### config.mk
export PLATFORM = asap7
export DESIGN_NAME = puf_vote_reader
export DESIGN_NICKNAME = d
export VERILOG_FILES = /design/src/rtl/puf_vote_reader.sv
export SDC_FILE = /design/constraint.sdc
export NUM_CORES = 1
export LEC_CHECK = 0
export ABC_AREA = 1
export BUFFER_PORTS_ARGS = -buffer_cell BUFx2_ASAP7_75t_R
export CELL_PAD_IN_SITES_DETAIL_PLACEMENT = 1
export CELL_PAD_IN_SITES_GLOBAL_PLACEMENT = 2
export CORE_MARGIN = 1
export CORE_UTILIZATION = 30
export CORNER = BC
export DETAILED_ROUTE_END_ITERATION = 10
export PLACE_DENSITY = 0.83
export SYNTH_ARGS = -nofsm -noshare
export SYNTH_HDL_FRONTEND = slang
export SYNTH_SLANG_ARGS = --single-unit
### constraint.sdc
# times in ps, capacitances in fF
create_clock -name clk -period 440 [get_ports clk]
set_clock_uncertainty 20 [all_clocks]
set_input_delay 44 -clock clk [delete_from_list [all_inputs] [get_ports clk]]
set_output_delay 44 -clock clk [all_outputs]
set_load 1 [all_outputs]
### src/rtl/puf_vote_reader.sv
// ----------------------------------------------------------------------------
// puf_vote_reader
//
// Read-path controller for the latch-PUF cell array. A host request names a
// word address. The controller pulses the shared START line low to re-excite
// every cell, lets the cells settle, and captures the addressed word. It does
// this NUM_SAMPLES times, keeping a per-bit count of ones. From the final
// counts it returns a majority-voted word, a per-bit instability mask (bits
// whose samples disagreed) and the popcount of that mask. The result is handed
// to the host with a valid/ready handshake.
//
// Ports:
//   clk           rising-edge clock
//   reset         asynchronous, active-high reset
//   req           read request, taken only while busy=0 and valid=0
//   addr          word address, latched when the request is taken
//   busy          high from acceptance until the result is handed off
//   valid         result available on data/unstable/unstable_cnt
//   ready         host takes the result when valid is high
//   data          majority-voted word
//   unstable      bit i set when the samples for bit i disagreed
//   unstable_cnt  number of set bits in unstable
//   cell_start    START drive to every PUF cell (low for one cycle re-excites)
//   cell_bits     flattened cell outputs, word a at [a*OUT_BITS +: OUT_BITS]
// ----------------------------------------------------------------------------
module puf_vote_reader #(
   parameter int ADDR_BITS     = 4,
   parameter int OUT_BITS      = 8,
   parameter int NUM_SAMPLES   = 5,
   parameter int SETTLE_CYCLES = 4
) (
   input  logic                                clk,
   input  logic                                reset,
   input  logic                                req,
   input  logic [ADDR_BITS-1:0]                addr,
   output logic                                busy,
   output logic                                valid,
   input  logic                                ready,
   output logic [OUT_BITS-1:0]                 data,
   output logic [OUT_BITS-1:0]                 unstable,
   output logic [$clog2(OUT_BITS+1)-1:0]       unstable_cnt,
   output logic                                cell_start,
   input  logic [(2**ADDR_BITS)*OUT_BITS-1:0]  cell_bits
);

   // Counter widths. The sample index and the one-counters both have to
   // reach NUM_SAMPLES, so they share a width that can never overflow; using
   // NUM_SAMPLES+1 also keeps the width non-zero when NUM_SAMPLES is 1.
   localparam int CNT_W = $clog2(NUM_SAMPLES + 1);
   localparam int SET_W = $clog2(SETTLE_CYCLES + 1);
   localparam int UC_W  = $clog2(OUT_BITS + 1);

   typedef enum logic [2:0] {
      IDLE,
      ARM,
      SETTLE,
      SAMPLE,
      DONE
   } stateType;

   stateType             state, nextState;
   logic [ADDR_BITS-1:0] lAddr, nextLAddr;
   logic [CNT_W-1:0]     sampleIdx, nextSampleIdx;
   logic [SET_W-1:0]     settleCnt, nextSettleCnt;
   logic [CNT_W-1:0]     oneCnt     [OUT_BITS];
   logic [CNT_W-1:0]     nextOneCnt [OUT_BITS];
   logic [CNT_W-1:0]     cntPlus    [OUT_BITS];
   logic                 nextBusy, nextValid, nextCellStart;
   logic [OUT_BITS-1:0]  nextData, nextUnstable;
   logic [UC_W-1:0]      nextUnstableCnt;
   logic [OUT_BITS-1:0]  sampledWord;
   logic [OUT_BITS-1:0]  voteData, voteUnstable;
   logic [UC_W-1:0]      votePop;

   // The addressed word as the cells present it right now. Only the SAMPLE
   // state ever folds it into the counters.
   assign sampledWord = cell_bits[int'(lAddr)*OUT_BITS +: OUT_BITS];

   // Counts including the capture about to happen, and the vote derived from
   // them. The vote is taken from these rather than the stored counts so the
   // final sample is included in the result registered on entry to DONE.
   // A strict "more than half" test makes an even-N tie resolve to 0.
   always_comb begin
      voteData     = '0;
      voteUnstable = '0;
      votePop      = '0;
      for (int i = 0; i < OUT_BITS; i++) begin
         cntPlus[i]      = oneCnt[i] + CNT_W'(sampledWord[i]);
         voteData[i]     = (2 * int'(cntPlus[i])) > NUM_SAMPLES;
         voteUnstable[i] = (cntPlus[i] != '0) &&
                           (cntPlus[i] != CNT_W'(NUM_SAMPLES));
         votePop         = votePop + UC_W'(voteUnstable[i]);
      end
   end

   // Next-state and next-output logic. Every output is registered, so this
   // block computes the value each register takes at the coming edge.
   // cell_start follows the state being entered: low only while in ARM, which
   // is what produces the single-cycle re-excite pulse per sample.
   always_comb begin
      nextState       = state;
      nextLAddr       = lAddr;
      nextSampleIdx   = sampleIdx;
      nextSettleCnt   = settleCnt;
      nextOneCnt      = oneCnt;
      nextBusy        = busy;
      nextValid       = valid;
      nextData        = data;
      nextUnstable    = unstable;
      nextUnstableCnt = unstable_cnt;

      case (state)
         IDLE: begin
            if (req) begin
               nextLAddr     = addr;
               nextSampleIdx = '0;
               for (int i = 0; i < OUT_BITS; i++) begin
                  nextOneCnt[i] = '0;
               end
               nextBusy  = 1'b1;
               nextState = ARM;
            end
         end
         ARM: begin
            nextSettleCnt = '0;
            nextState     = SETTLE;
         end
         SETTLE: begin
            if (settleCnt == SET_W'(SETTLE_CYCLES - 1)) begin
               nextState = SAMPLE;
            end else begin
               nextSettleCnt = settleCnt + SET_W'(1);
            end
         end
         SAMPLE: begin
            nextOneCnt = cntPlus;
            if (sampleIdx == CNT_W'(NUM_SAMPLES - 1)) begin
               nextData        = voteData;
               nextUnstable    = voteUnstable;
               nextUnstableCnt = votePop;
               nextValid       = 1'b1;
               nextState       = DONE;
            end else begin
               nextSampleIdx = sampleIdx + CNT_W'(1);
               nextState     = ARM;
            end
         end
         DONE: begin
            // Going back through IDLE means a request cannot be taken on the
            // handoff edge itself; the earliest acceptance is the edge after.
            if (ready) begin
               nextValid = 1'b0;
               nextBusy  = 1'b0;
               nextState = IDLE;
            end
         end
         default: begin
            nextState = IDLE;
         end
      endcase

      nextCellStart = (nextState != ARM);
   end

   // State and output registers. Reset clears everything at once, so an
   // in-flight result is dropped and valid falls without waiting for a clock.
   always_ff @(posedge clk or posedge reset) begin
      if (reset) begin
         state        <= IDLE;
         lAddr        <= '0;
         sampleIdx    <= '0;
         settleCnt    <= '0;
         for (int i = 0; i < OUT_BITS; i++) begin
            oneCnt[i] <= '0;
         end
         busy         <= 1'b0;
         valid        <= 1'b0;
         data         <= '0;
         unstable     <= '0;
         unstable_cnt <= '0;
         cell_start   <= 1'b0;
      end else begin
         state        <= nextState;
         lAddr        <= nextLAddr;
         sampleIdx    <= nextSampleIdx;
         settleCnt    <= nextSettleCnt;
         oneCnt       <= nextOneCnt;
         busy         <= nextBusy;
         valid        <= nextValid;
         data         <= nextData;
         unstable     <= nextUnstable;
         unstable_cnt <= nextUnstableCnt;
         cell_start   <= nextCellStart;
      end
   end

endmodule

* After elaboration in Yosys (flattened, before gate mapping)
Cells that the tools add are included.
Widths: inputs -> output; s select.
** Storage, ports and cells
- Flip-flop bits (word level) :: 60
- Memory bits (read-only) :: 0
- Word-level logic and storage cells :: 109
- Input bits :: 136
- Bits in latches :: 0
- Output and inout port bits :: 23
- Memories :: 0
- RAM bits :: 0
** Operators by class
- Reduce and logical (&&, ||, !) cells :: 28
- Muxes and demuxes :: 17
- Equal/unequal tests :: 20
- Shift operators :: 1
- Multipliers :: 0
- Bitwise gates (word level) :: 0
- $add $sub $neg :: 17
- Order comparisons :: 8
- Divide/modulo/power cells :: 0
** Operators with widths (count)
- $shiftx 128x8->8 :: 1
- $pmux 24 s2 :: 1
- $gt 4x3->1 const B :: 8
- $add 3x1->3 :: 8
- $mux 24 :: 1
- $ne 3x3->1 const B :: 8
- $reduce_bool 3->1 :: 8
- $mux 3 :: 7
- $add 4x1->4 :: 4
- $pmux 3 s5 :: 1
- $pmux 3 s2 :: 2
- $ne 2x2->1 const B :: 5
- $eq 3x2->1 const B :: 3
- $reduce_and 3->1 :: 3
- $logic_and 1x1->1 :: 8
- $reduce_and 2->1 :: 4
- $reduce_bool 2->1 :: 4
- $add 3x1->3 const B :: 2
- $eq 3x3->1 const B :: 2
- $add 3x1->4 :: 1
- $pmux 1 s2 :: 2
- $add 2x1->3 :: 1
- $eq 3x1->1 const B :: 1
- $logic_not 3->1 :: 1
- other kinds (3) :: 5

* Logic depth before layout (Yosys ltp)
Gate-level depths: netlist of the first run.
- Depth after elaboration :: 11
- Gate-level depth with buffers :: 24
- Depth with buffers taken out :: 22

* Worst setup path after synthesis of the first run
Ideal clock, no wire load.
- Kind :: reg2reg
- Start point :: register lAddr[0]
- End point :: register unstable_cnt[2]
- Cell stages (with the launch flop) :: 24
- Data arrival time :: 429.5 ps
- Path buffers :: 2
- Library setup time :: 15.1 ps
- Slack :: -24.6 ps
- Period minus slack after synthesis :: 464.6 ps
- Data required time :: 404.9 ps
- Cell sequence :: DFFASRHQNx1 BUFx6f INVx4 BUFx3 OA21x2 OA21x2 OA21x2 OAI21x1 NAND2x1 NAND2x1 XOR2x2 OAI21x1 AOI21x1 INVx1 FAx1 INVx1 FAx1 INVx1 FAx1 INVx1 XOR2x2 NAND3x1 XOR2x2 AOI21x1
** Between the ends
- Cells in the longest elaborated chain, start to end :: 11
- Elaborated cells on any way between the ends :: 40
- Classes of those cells :: add/sub (15); eq/ne (8); shift (1); reduce/logical (16)
** Ends and longest elaborated chain
- from (decl) :: RTL line 62 : logic [ADDR_BITS-1:0] lAddr, nextLAddr;
- from (signal assigned) :: RTL line 184 : lAddr <= nextLAddr;
- $shiftx 128x8->8 * :: RTL line 77 : assign sampledWord = cell_bits[int'(lAddr)*OUT_BITS +: OUT_BITS];
- $add 3x1->3 * :: RTL line 88 : cntPlus[i] = oneCnt[i] + CNT_W'(sampledWord[i]);
- $ne 3x3->1 or $reduce_bool 3->1 (tied branches) :: RTL line 91, 90
- $logic_and 1x1->1 * :: RTL line 90 : voteUnstable[i] = (cntPlus[i] != '0) &&
- via voteUnstable[0] :: RTL line 72 : logic [OUT_BITS-1:0] voteData, voteUnstable;
- $add 1x1->2 * :: RTL line 92 : votePop = votePop + UC_W'(voteUnstable[i]);
- $add 2x1->3 * :: RTL line 92
- $add 3x1->4 * :: RTL line 92
- $add 4x1->4 * (4 in a row) :: RTL line 92
- to (signal assigned) :: RTL line 192 : unstable_cnt <= nextUnstableCnt;
- to (decl) :: RTL line 41 : output logic [$clog2(OUT_BITS+1)-1:0] unstable_cnt,
The timed path passes the listed nets; every way through them passes the cells marked *.
A chain may end at the register's enable or synchronous reset.

* Worst setup path after layout of the first run
Ends and elaborated chain as after synthesis.

==> results of run 1 <==
logic make-up (layout without fill, tap and decap cells):
logic type,Yosys count,after routing,synth area share (%)
flops,60,60,31.0
xor+xnor,23,23,5.05
buf+inv,132,340,10.7
compound gates,266,266,39.4
simple gates,101,101,13.0
fa+ha+maj,3,3,0.835
other cells,1,60,0.0597
final cells by class:
type	instances	area, um^2
clock buffer	13	1.69
sequential	60	22.7
multi-input combinational	393	42.7
inverter	97	4.36
tie	60	2.62
timing repair inverter	2	0.160
clock inverter	2	0.175
tap	114	3.32
timing repair buffer	226	17.7
fill	1623	145
worst max-delay path by stage:
stage | to | slack, ps | cells past startpoint
final | unstable_cnt[2] | -19 | 22
after global placement | unstable_cnt[2] | -20 | 21
after floorplan | unstable_cnt[2] | -19 | 24
after detailed placement | unstable_cnt[1] | -27 | 22
after CTS | unstable_cnt[2] | -19 | 22
after global routing | unstable_cnt[2] | -35 | 22
per-layer routing:
metal	up-vias	global-route usage, %	wire (um)
M7	-	0	0
M3	329	15.1	893
M4	55	5.14	266
M2	3303	17.5	774
M6	0	0	3
M1	2419	-	-
M5	2	1.64	42
registers in the layout, summed over array words and instances, names as in the netlist:
register	flops
unstable_cnt	4
busy	1
lAddr	4
state	3
cell_start	1
sampleIdx	3
settleCnt	3
oneCnt	24
data	8
valid	1
unstable	8
cells in the final DEF (no fill, tap or decap), types with 2 or more instances in the layout:
| cell type | netlist | final |
|---|---|---|
| BUFx2_ASAP7_75t_R | 20 | 167 |
| OA21x2_ASAP7_75t_R | 126 | 126 |
| INVx1_ASAP7_75t_R | 95 | 93 |
| DFFASRHQNx1_ASAP7_75t_R | 60 | 60 |
| TIEHIx1_ASAP7_75t_R | 1 | 60 |
| BUFx3_ASAP7_75t_R | 2 | 53 |
| OAI21x1_ASAP7_75t_R | 47 | 47 |
| NOR2x1_ASAP7_75t_R | 39 | 39 |
| AO21x1_ASAP7_75t_R | 30 | 30 |
| AOI21x1_ASAP7_75t_R | 29 | 29 |
| XOR2x2_ASAP7_75t_R | 22 | 22 |
| NAND2x1_ASAP7_75t_R | 18 | 18 |
| AND2x2_ASAP7_75t_R | 16 | 15 |
| AO32x1_ASAP7_75t_R | 15 | 15 |
| BUFx4_ASAP7_75t_R | 0 | 9 |
| OR2x2_ASAP7_75t_R | 7 | 7 |
| AO22x1_ASAP7_75t_R | 7 | 7 |
| AND3x1_ASAP7_75t_R | 6 | 6 |
| OAI22x1_ASAP7_75t_R | 6 | 6 |
| BUFx6f_ASAP7_75t_R | 9 | 6 |
| NOR2x2_ASAP7_75t_R | 4 | 4 |
| INVx2_ASAP7_75t_R | 1 | 3 |
| NAND3x1_ASAP7_75t_R | 3 | 3 |
| FAx1_ASAP7_75t_R | 3 | 3 |
| BUFx12_ASAP7_75t_R | 0 | 3 |
| AND2x4_ASAP7_75t_R | 1 | 2 |
| NAND2x2_ASAP7_75t_R | 2 | 2 |
| OR3x1_ASAP7_75t_R | 2 | 2 |
| AOI221x1_ASAP7_75t_R | 2 | 2 |
| OR4x1_ASAP7_75t_R | 2 | 2 |
| AOI22x1_ASAP7_75t_R | 2 | 2 |
| INVx3_ASAP7_75t_R | 0 | 2 |
worst min-delay path: stages:
cell and delay (ps):
BUFx2_ASAP7_75t_R 11, BUFx2_ASAP7_75t_R 12, AO21x1_ASAP7_75t_R 15
stage by stage:
step / instance area [um^2] / std cells
after global routing: 95.5 / 967
after detailed placement: 91.8 / 932
after floorplan: 76.3 / 645
after global placement: 91.8 / 932
after CTS: 95.2 / 964
final: 95.5 / 967
repair_timing:
action                                 in CTS  in global routing
hold buffers                                5                  2
pin swaps                                   7                  9
gates resized for setup                     7                  2
setup buffers                               9                  1
setup endpoints to repair                   4                  4
endpoints found under the hold margin       7                  2
cloned                                      4                  0
==> results.txt, run 1 <==
Final cell utilization of the core: 39.8%
DIE HEIGHT: 17.6 um
RSZ-0062 raised after global routing: yes
#FFs+latches synth: 60
Path category of the worst min-delay check: in -> reg
Result of the run: finished, violations left
Worst slack at placement: -27.3 ps
Endpoint of the lowest-slack register-to-register path: unstable_cnt[2]
Synth unique cells: 36
Remaining number of nets flagged by the antenna check after routing: 0
Fin nets: 988
Max frequency: 2.18 GHz
Post-route DRC: 0
Final hold violation count: 0
Vias post-DR: 6,108
Vias per inst: 6.32
Number of maximum-capacitance constraint violations: 0
Share of the cycle needed by the critical path after routing: 104%
Failing checks: setup timing
Most used standard cell by instance count after synthesis: OA21x2_ASAP7_75t_R
Die Area: 311 um^2
Placer Congestion: 0.546
Standard-cell rows: 57
Worst hold path cell count: 3
Flop2flop setup slack: -19 ps
First-pass GRT wire length: 3120 um
Min Hold Slack: 2.86 ps
Top cell type's share of synthesized area: 31.0%
Average wire per cell in the routed design: 2.05 um
Syn-to-layout area delta: 30.3%
Largest fanout of any net on the critical path: 6
Num CTS Buffers: 9
Endpoint of the worst hold path: lAddr[2]
Worst setup startpoint: lAddr[0]
Critical-path top delay cell: DFFASRHQNx1_ASAP7_75t_R
WP data required: 454 ps
Count of pins on the block boundary: 159
CP arrival: 473 ps
Combined area of all synthesized cells: 73.3 um^2
Drt total wl: 1980 um
Via count of the first global-routing pass: 6,063
Grt total ovfl: 0
Clock tree from TritonCTS: done
Largest net degree at the start of global routing: 61
Critical path launch point type: flip-flop
Kind of end point of the critical path: flip-flop
Min Tclk post-route: 459 ps
Count of TritonRoute iterations in the first routing pass: 4
Starting Density: 30.5%
Worst reg2reg path startpoint: lAddr[0]
Worst-Skew Late Latency: 47 ps
Cell family with most CP delay: adder cells
# diodes: 0
Global Route Usage Sum: 8.00%
Hold Startpoint: addr[2]
Cells traversed along the worst timing path: BUFx3 > BUFx6f > OA21x2 > OA21x2 > OA21x2 > OAI21x1 > NAND2x1 > NAND2x1 > XOR2x2 > OAI21x1 > AOI21x1 > INVx2 > FAx1 > INVx1 > FAx1 > INVx1 > FAx1 > INVx1 > XOR2x2 > NAND3x1 > XOR2x2 > AOI21x1
Max-slew headroom at the worst pin: 36.0%
Most used standard cells in the synthesized netlist: OA21x2_ASAP7_75t_R (126), INVx1_ASAP7_75t_R (95), DFFASRHQNx1_ASAP7_75t_R (60)
Synthesized instance count: 586
Clock root buffer: BUFx4_ASAP7_75t_R
Transition time of the tightest slew-check pin: 205 ps
Violation count after the first detailed-routing iteration: 130
Peak per-stage delay on the critical path: 49 ps
Worst-path clk slew: 15 ps
Synth area leader: DFFASRHQNx1_ASAP7_75t_R
Post-Route Setup TNS: -60.5 ps
Die outline width: 17.6 um
Critical path type: reg -> reg
Avg Cell Area, Syn: 0.125 um^2
Fraction of the yosys area taken by sequential cells: 31.0%
Fraction of layout cells with a size suffix above 1: 50.1%
CTS sink cnt: 60
Core box area: 240 um^2
Number of buffer and inverter stages on the critical path: 6
Maximum count of clock buffers along a single path: 2
Number of cells traversed by the worst register-to-register path: 22
IO buf count: 158
Async set-reset flop share out of synthesis: 100%
Leading cell types by total area after synthesis: DFFASRHQNx1_ASAP7_75t_R (31%), OA21x2_ASAP7_75t_R (18%), OAI21x1_ASAP7_75t_R (7.5%)
Setup ws final: -19.1 ps
Final setup violation count: 4
Yosys synthesis warning count: 1
CTS H-tree lvls: 3
Top_reg_cell synth: DFFASRHQNx1_ASAP7_75t_R
HPWL after detailed placement: 1570 um
Max-slew violation count: 0
Power of run 1 is left out: the tool's default activity adds up to more than one toggle a clock period on the data nets, which glitch-free logic cannot reach.
==> run 2: changes to the inputs <==
Settings changed: PLACE_DENSITY 0.83 to default, PLACE_DENSITY_LB_ADDON from default to 0.12.
==> run 2 against run 1 <==
Compared with the run above: the run still ends with setup timing unresolved; sequential cell count stayed put; core utilization is 0.35 points lower; register-to-register slack hardly changed; first-iteration DRC count is 24% lower; fmax is 0.23% lower; design area is 0.87% lower; count of clock-buffer cells in the layout is 1 higher; final cell count is 1.2% lower; critical path type unchanged.
==> results.txt, run 2 (synthesis gave the netlist of run 1 again) <==
Number of maximum-capacitance constraint violations: 0 (unchanged)
Largest registers ranked by flip-flop count: oneCnt x24, data x8, unstable x8 (unchanged)
Post-Place Cells: 924 (was 932)
CTS sink cnt: 60 (unchanged)
Number of cells traversed by the worst register-to-register path: 22 (unchanged)
Most used cells in the layout excluding fill and tap cells: BUFx2_ASAP7_75t_R (166), OA21x2_ASAP7_75t_R (126), INVx1_ASAP7_75t_R (93) (was BUFx2_ASAP7_75t_R (167), OA21x2_ASAP7_75t_R (126), INVx1_ASAP7_75t_R (93))
Hold Startpoint: addr[2] (unchanged)
Setup ws final: -20.1 ps (was -19.1 ps)
Largest fanout of any net on the critical path: 7 (was 6)
CP arrival: 471 ps (was 473 ps)
Average wire per cell in the routed design: 2.08 um (was 2.05 um)
Grt total ovfl: 0 (unchanged)
Clock tree from TritonCTS: done (unchanged)
Area of the multi-input gates: 42.7 um^2 (unchanged)
Final cell utilization of the core: 39.4% (was 39.8%)
Drt total wl: 1990 um (was 1980 um)
Most flop-heavy register: oneCnt (unchanged)
Remaining number of nets flagged by the antenna check after routing: 0 (unchanged)
Fin nets: 976 (was 988)
Placer Congestion: 0.556 (was 0.546)
Critical-path top delay cell: DFFASRHQNx1_ASAP7_75t_R (unchanged)
Worst-Skew Late Latency: 46 ps (was 47 ps)
Syn-to-layout area delta: 29.2% (was 30.3%)
Maximum count of clock buffers along a single path: 2 (unchanged)
Kind of end point of the critical path: flip-flop (unchanged)
Count of TritonRoute iterations in the first routing pass: 3 (was 4)
Transition time of the tightest slew-check pin: 206 ps (was 205 ps)
Global Route Usage Sum: 7.96% (was 8.00%)
CP dominant cell by count: INVx1_ASAP7_75t_R
Final hold violation count: 0 (unchanged)
First-pass GRT wire length: 3170 um (was 3120 um)
Post-Route Setup TNS: -71.1 ps (was -60.5 ps)
Flop2flop setup slack: -20 ps (was -19 ps)
Starting Density: 30.5% (unchanged)
Endpoint of the lowest-slack register-to-register path: unstable_cnt[2] (unchanged)
Worst reg2reg path startpoint: lAddr[0] (unchanged)
Max frequency: 2.17 GHz (was 2.18 GHz)
Largest net degree at the start of global routing: 61 (unchanged)
Sequential standard cell area: 22.7 um^2 (unchanged)
Worst hold path cell count: 3 (unchanged)
Peak per-stage delay on the critical path: 43 ps (was 49 ps)
Final setup violation count: 4 (unchanged)
Endpoint of the worst hold path: lAddr[2] (unchanged)
Share of the cycle needed by the critical path after routing: 105% (was 104%)
Vias per inst: 6.38 (was 6.32)
Max-slew headroom at the worst pin: 35.5% (was 36.0%)
Via count of the first global-routing pass: 6,284 (was 6,063)
Critical path launch point type: flip-flop (unchanged)
RSZ-0062 raised after global routing: yes (unchanged)
Num CTS Buffers: 9 (unchanged)
Path category of the worst min-delay check: in -> reg (unchanged)
Leading cell type in the layout, fill and taps excluded: BUFx2_ASAP7_75t_R (unchanged)
HPWL after detailed placement: 1570 um (about the same)
M3 wire length: 921 um (was 893 um)
CTS H-tree lvls: 3 (unchanged)
M4 WL: 207 um (was 266 um)
Post-route DRC: 0 (unchanged)
Max-slew violation count: 0 (unchanged)
# diodes: 0 (unchanged)
DIE HEIGHT: 17.6 um (unchanged)
Worst-path clk slew: 16 ps (was 15 ps)
Filler cells: 1,593 (was 1,623)
Die outline width: 17.6 um (unchanged)
Min Tclk post-route: 460 ps (was 459 ps)
Die Area: 311 um^2 (unchanged)
Wire length on M2: 803 um (was 774 um)
Violation count after the first detailed-routing iteration: 99 (was 130)
Vias post-DR: 6,095 (was 6,108)
Cells traversed along the worst timing path: BUFx6f > BUFx12f > OA21x2 > OA21x2 > OA21x2 > OAI21x1 > NAND2x1 > NAND2x1 > XOR2x2 > OAI21x1 > AOI21x1 > INVx1 > FAx1 > INVx1 > FAx1 > INVx1 > FAx1 > INVx1 > XOR2x2 > NAND3x1 > XOR2x2 > AOI21x1 (was BUFx3 > BUFx6f > OA21x2 > OA21x2 > OA21x2 > OAI21x1 > NAND2x1 > NAND2x1 > XOR2x2 > OAI21x1 > AOI21x1 > INVx2 > FAx1 > INVx1 > FAx1 > INVx1 > FAx1 > INVx1 > XOR2x2 > NAND3x1 > XOR2x2 > AOI21x1)
Failing checks: setup timing (unchanged)
Result of the run: finished, violations left (unchanged)
Final Non-Filler Cells: 955 (was 967)
Clock root buffer: BUFx4_ASAP7_75t_R (unchanged)
WP data required: 451 ps (was 454 ps)
Fraction of layout cells with a size suffix above 1: 49.3% (was 50.1%)
Standard-cell rows: 57 (unchanged)
Min Hold Slack: 2.13 ps (was 2.86 ps)
Core box area: 240 um^2 (unchanged)
Count of pins on the block boundary: 159 (unchanged)
Critical path type: reg -> reg (unchanged)
Max reg flops: 24 (unchanged)
IO buf count: 158 (unchanged)
==> run 2: changes by cell type in the layout (fill, tap and decap cells not counted), moves of 2 or more <==
cell                 previous run  this run
BUFx4f_ASAP7_75t_R              1         3
BUFx3_ASAP7_75t_R              53        41
BUFx12_ASAP7_75t_R              3         0
BUFx8_ASAP7_75t_R               0         3
BUFx12f_ASAP7_75t_R             0         2
==> run 2: metrics by stage <==
stage / worst slack (ps) / area, um^2
after CTS: -16.9 / 94.1
after floorplan: -19.4 / 76.3
after global routing: -41.2 / 94.7
after detailed placement: -19.2 / 91.2
final: -20.1 / 94.7
after global placement: -13.1 / 91.2
==> run 2: worst max-delay path, delay by kind of cell, from the launching register on <==
kind,cells,cell delay (ps)
flip-flops,1,43
adder cells (fa/ha/maj),3,90
AND/OR/NAND/NOR,3,36
XOR/XNOR,3,75
AO/OA/AOI/OAI,7,85
buffers and inverters,6,89
==> run 2: cell type report <==
type                       count  area share [%]
clock buffer                  14            1.68
clock inverter                 1          0.0770
inverter                      97            4.63
multi-input combinational    393            45.1
sequential                    60            24.0
tap                          114            3.51
tie                           60            2.77
timing repair buffer         215            18.1
timing repair inverter         1          0.0924
==> run 2: routing by layer <==
metal	share of wire, %	up-vias	GRT usage, %
M1	-	2396	-
M2	40	3356	17.3
M3	46	278	15.6
M4	10	65	4.40
M5	2.9	0	1.81
M6	0	0	0
M7	0	-	0
==> run 2: repair_timing <==
action | CTS | global route
hold buffers | 6 | 0
gates cloned | 1 | 2
pin swaps | 10 | 14
setup buffers | 4 | 3
endpoints found under the setup margin | 4 | 4
resized for setup | 11 | 4
endpoints found under the hold margin | 7 | 0
==> run 2: worst max path at each step <==
stage | startpoint | endpoint | slack, ps
final | lAddr[0] | unstable_cnt[2] | -20
after global routing | lAddr[0] | unstable_cnt[2] | -41
after CTS | lAddr[0] | unstable_cnt[2] | -17
after detailed placement | lAddr[0] | unstable_cnt[2] | -19
after global placement | lAddr[0] | unstable_cnt[2] | -13
after floorplan | lAddr[0] | unstable_cnt[2] | -19
Power of run 2 is left out for the same reason.
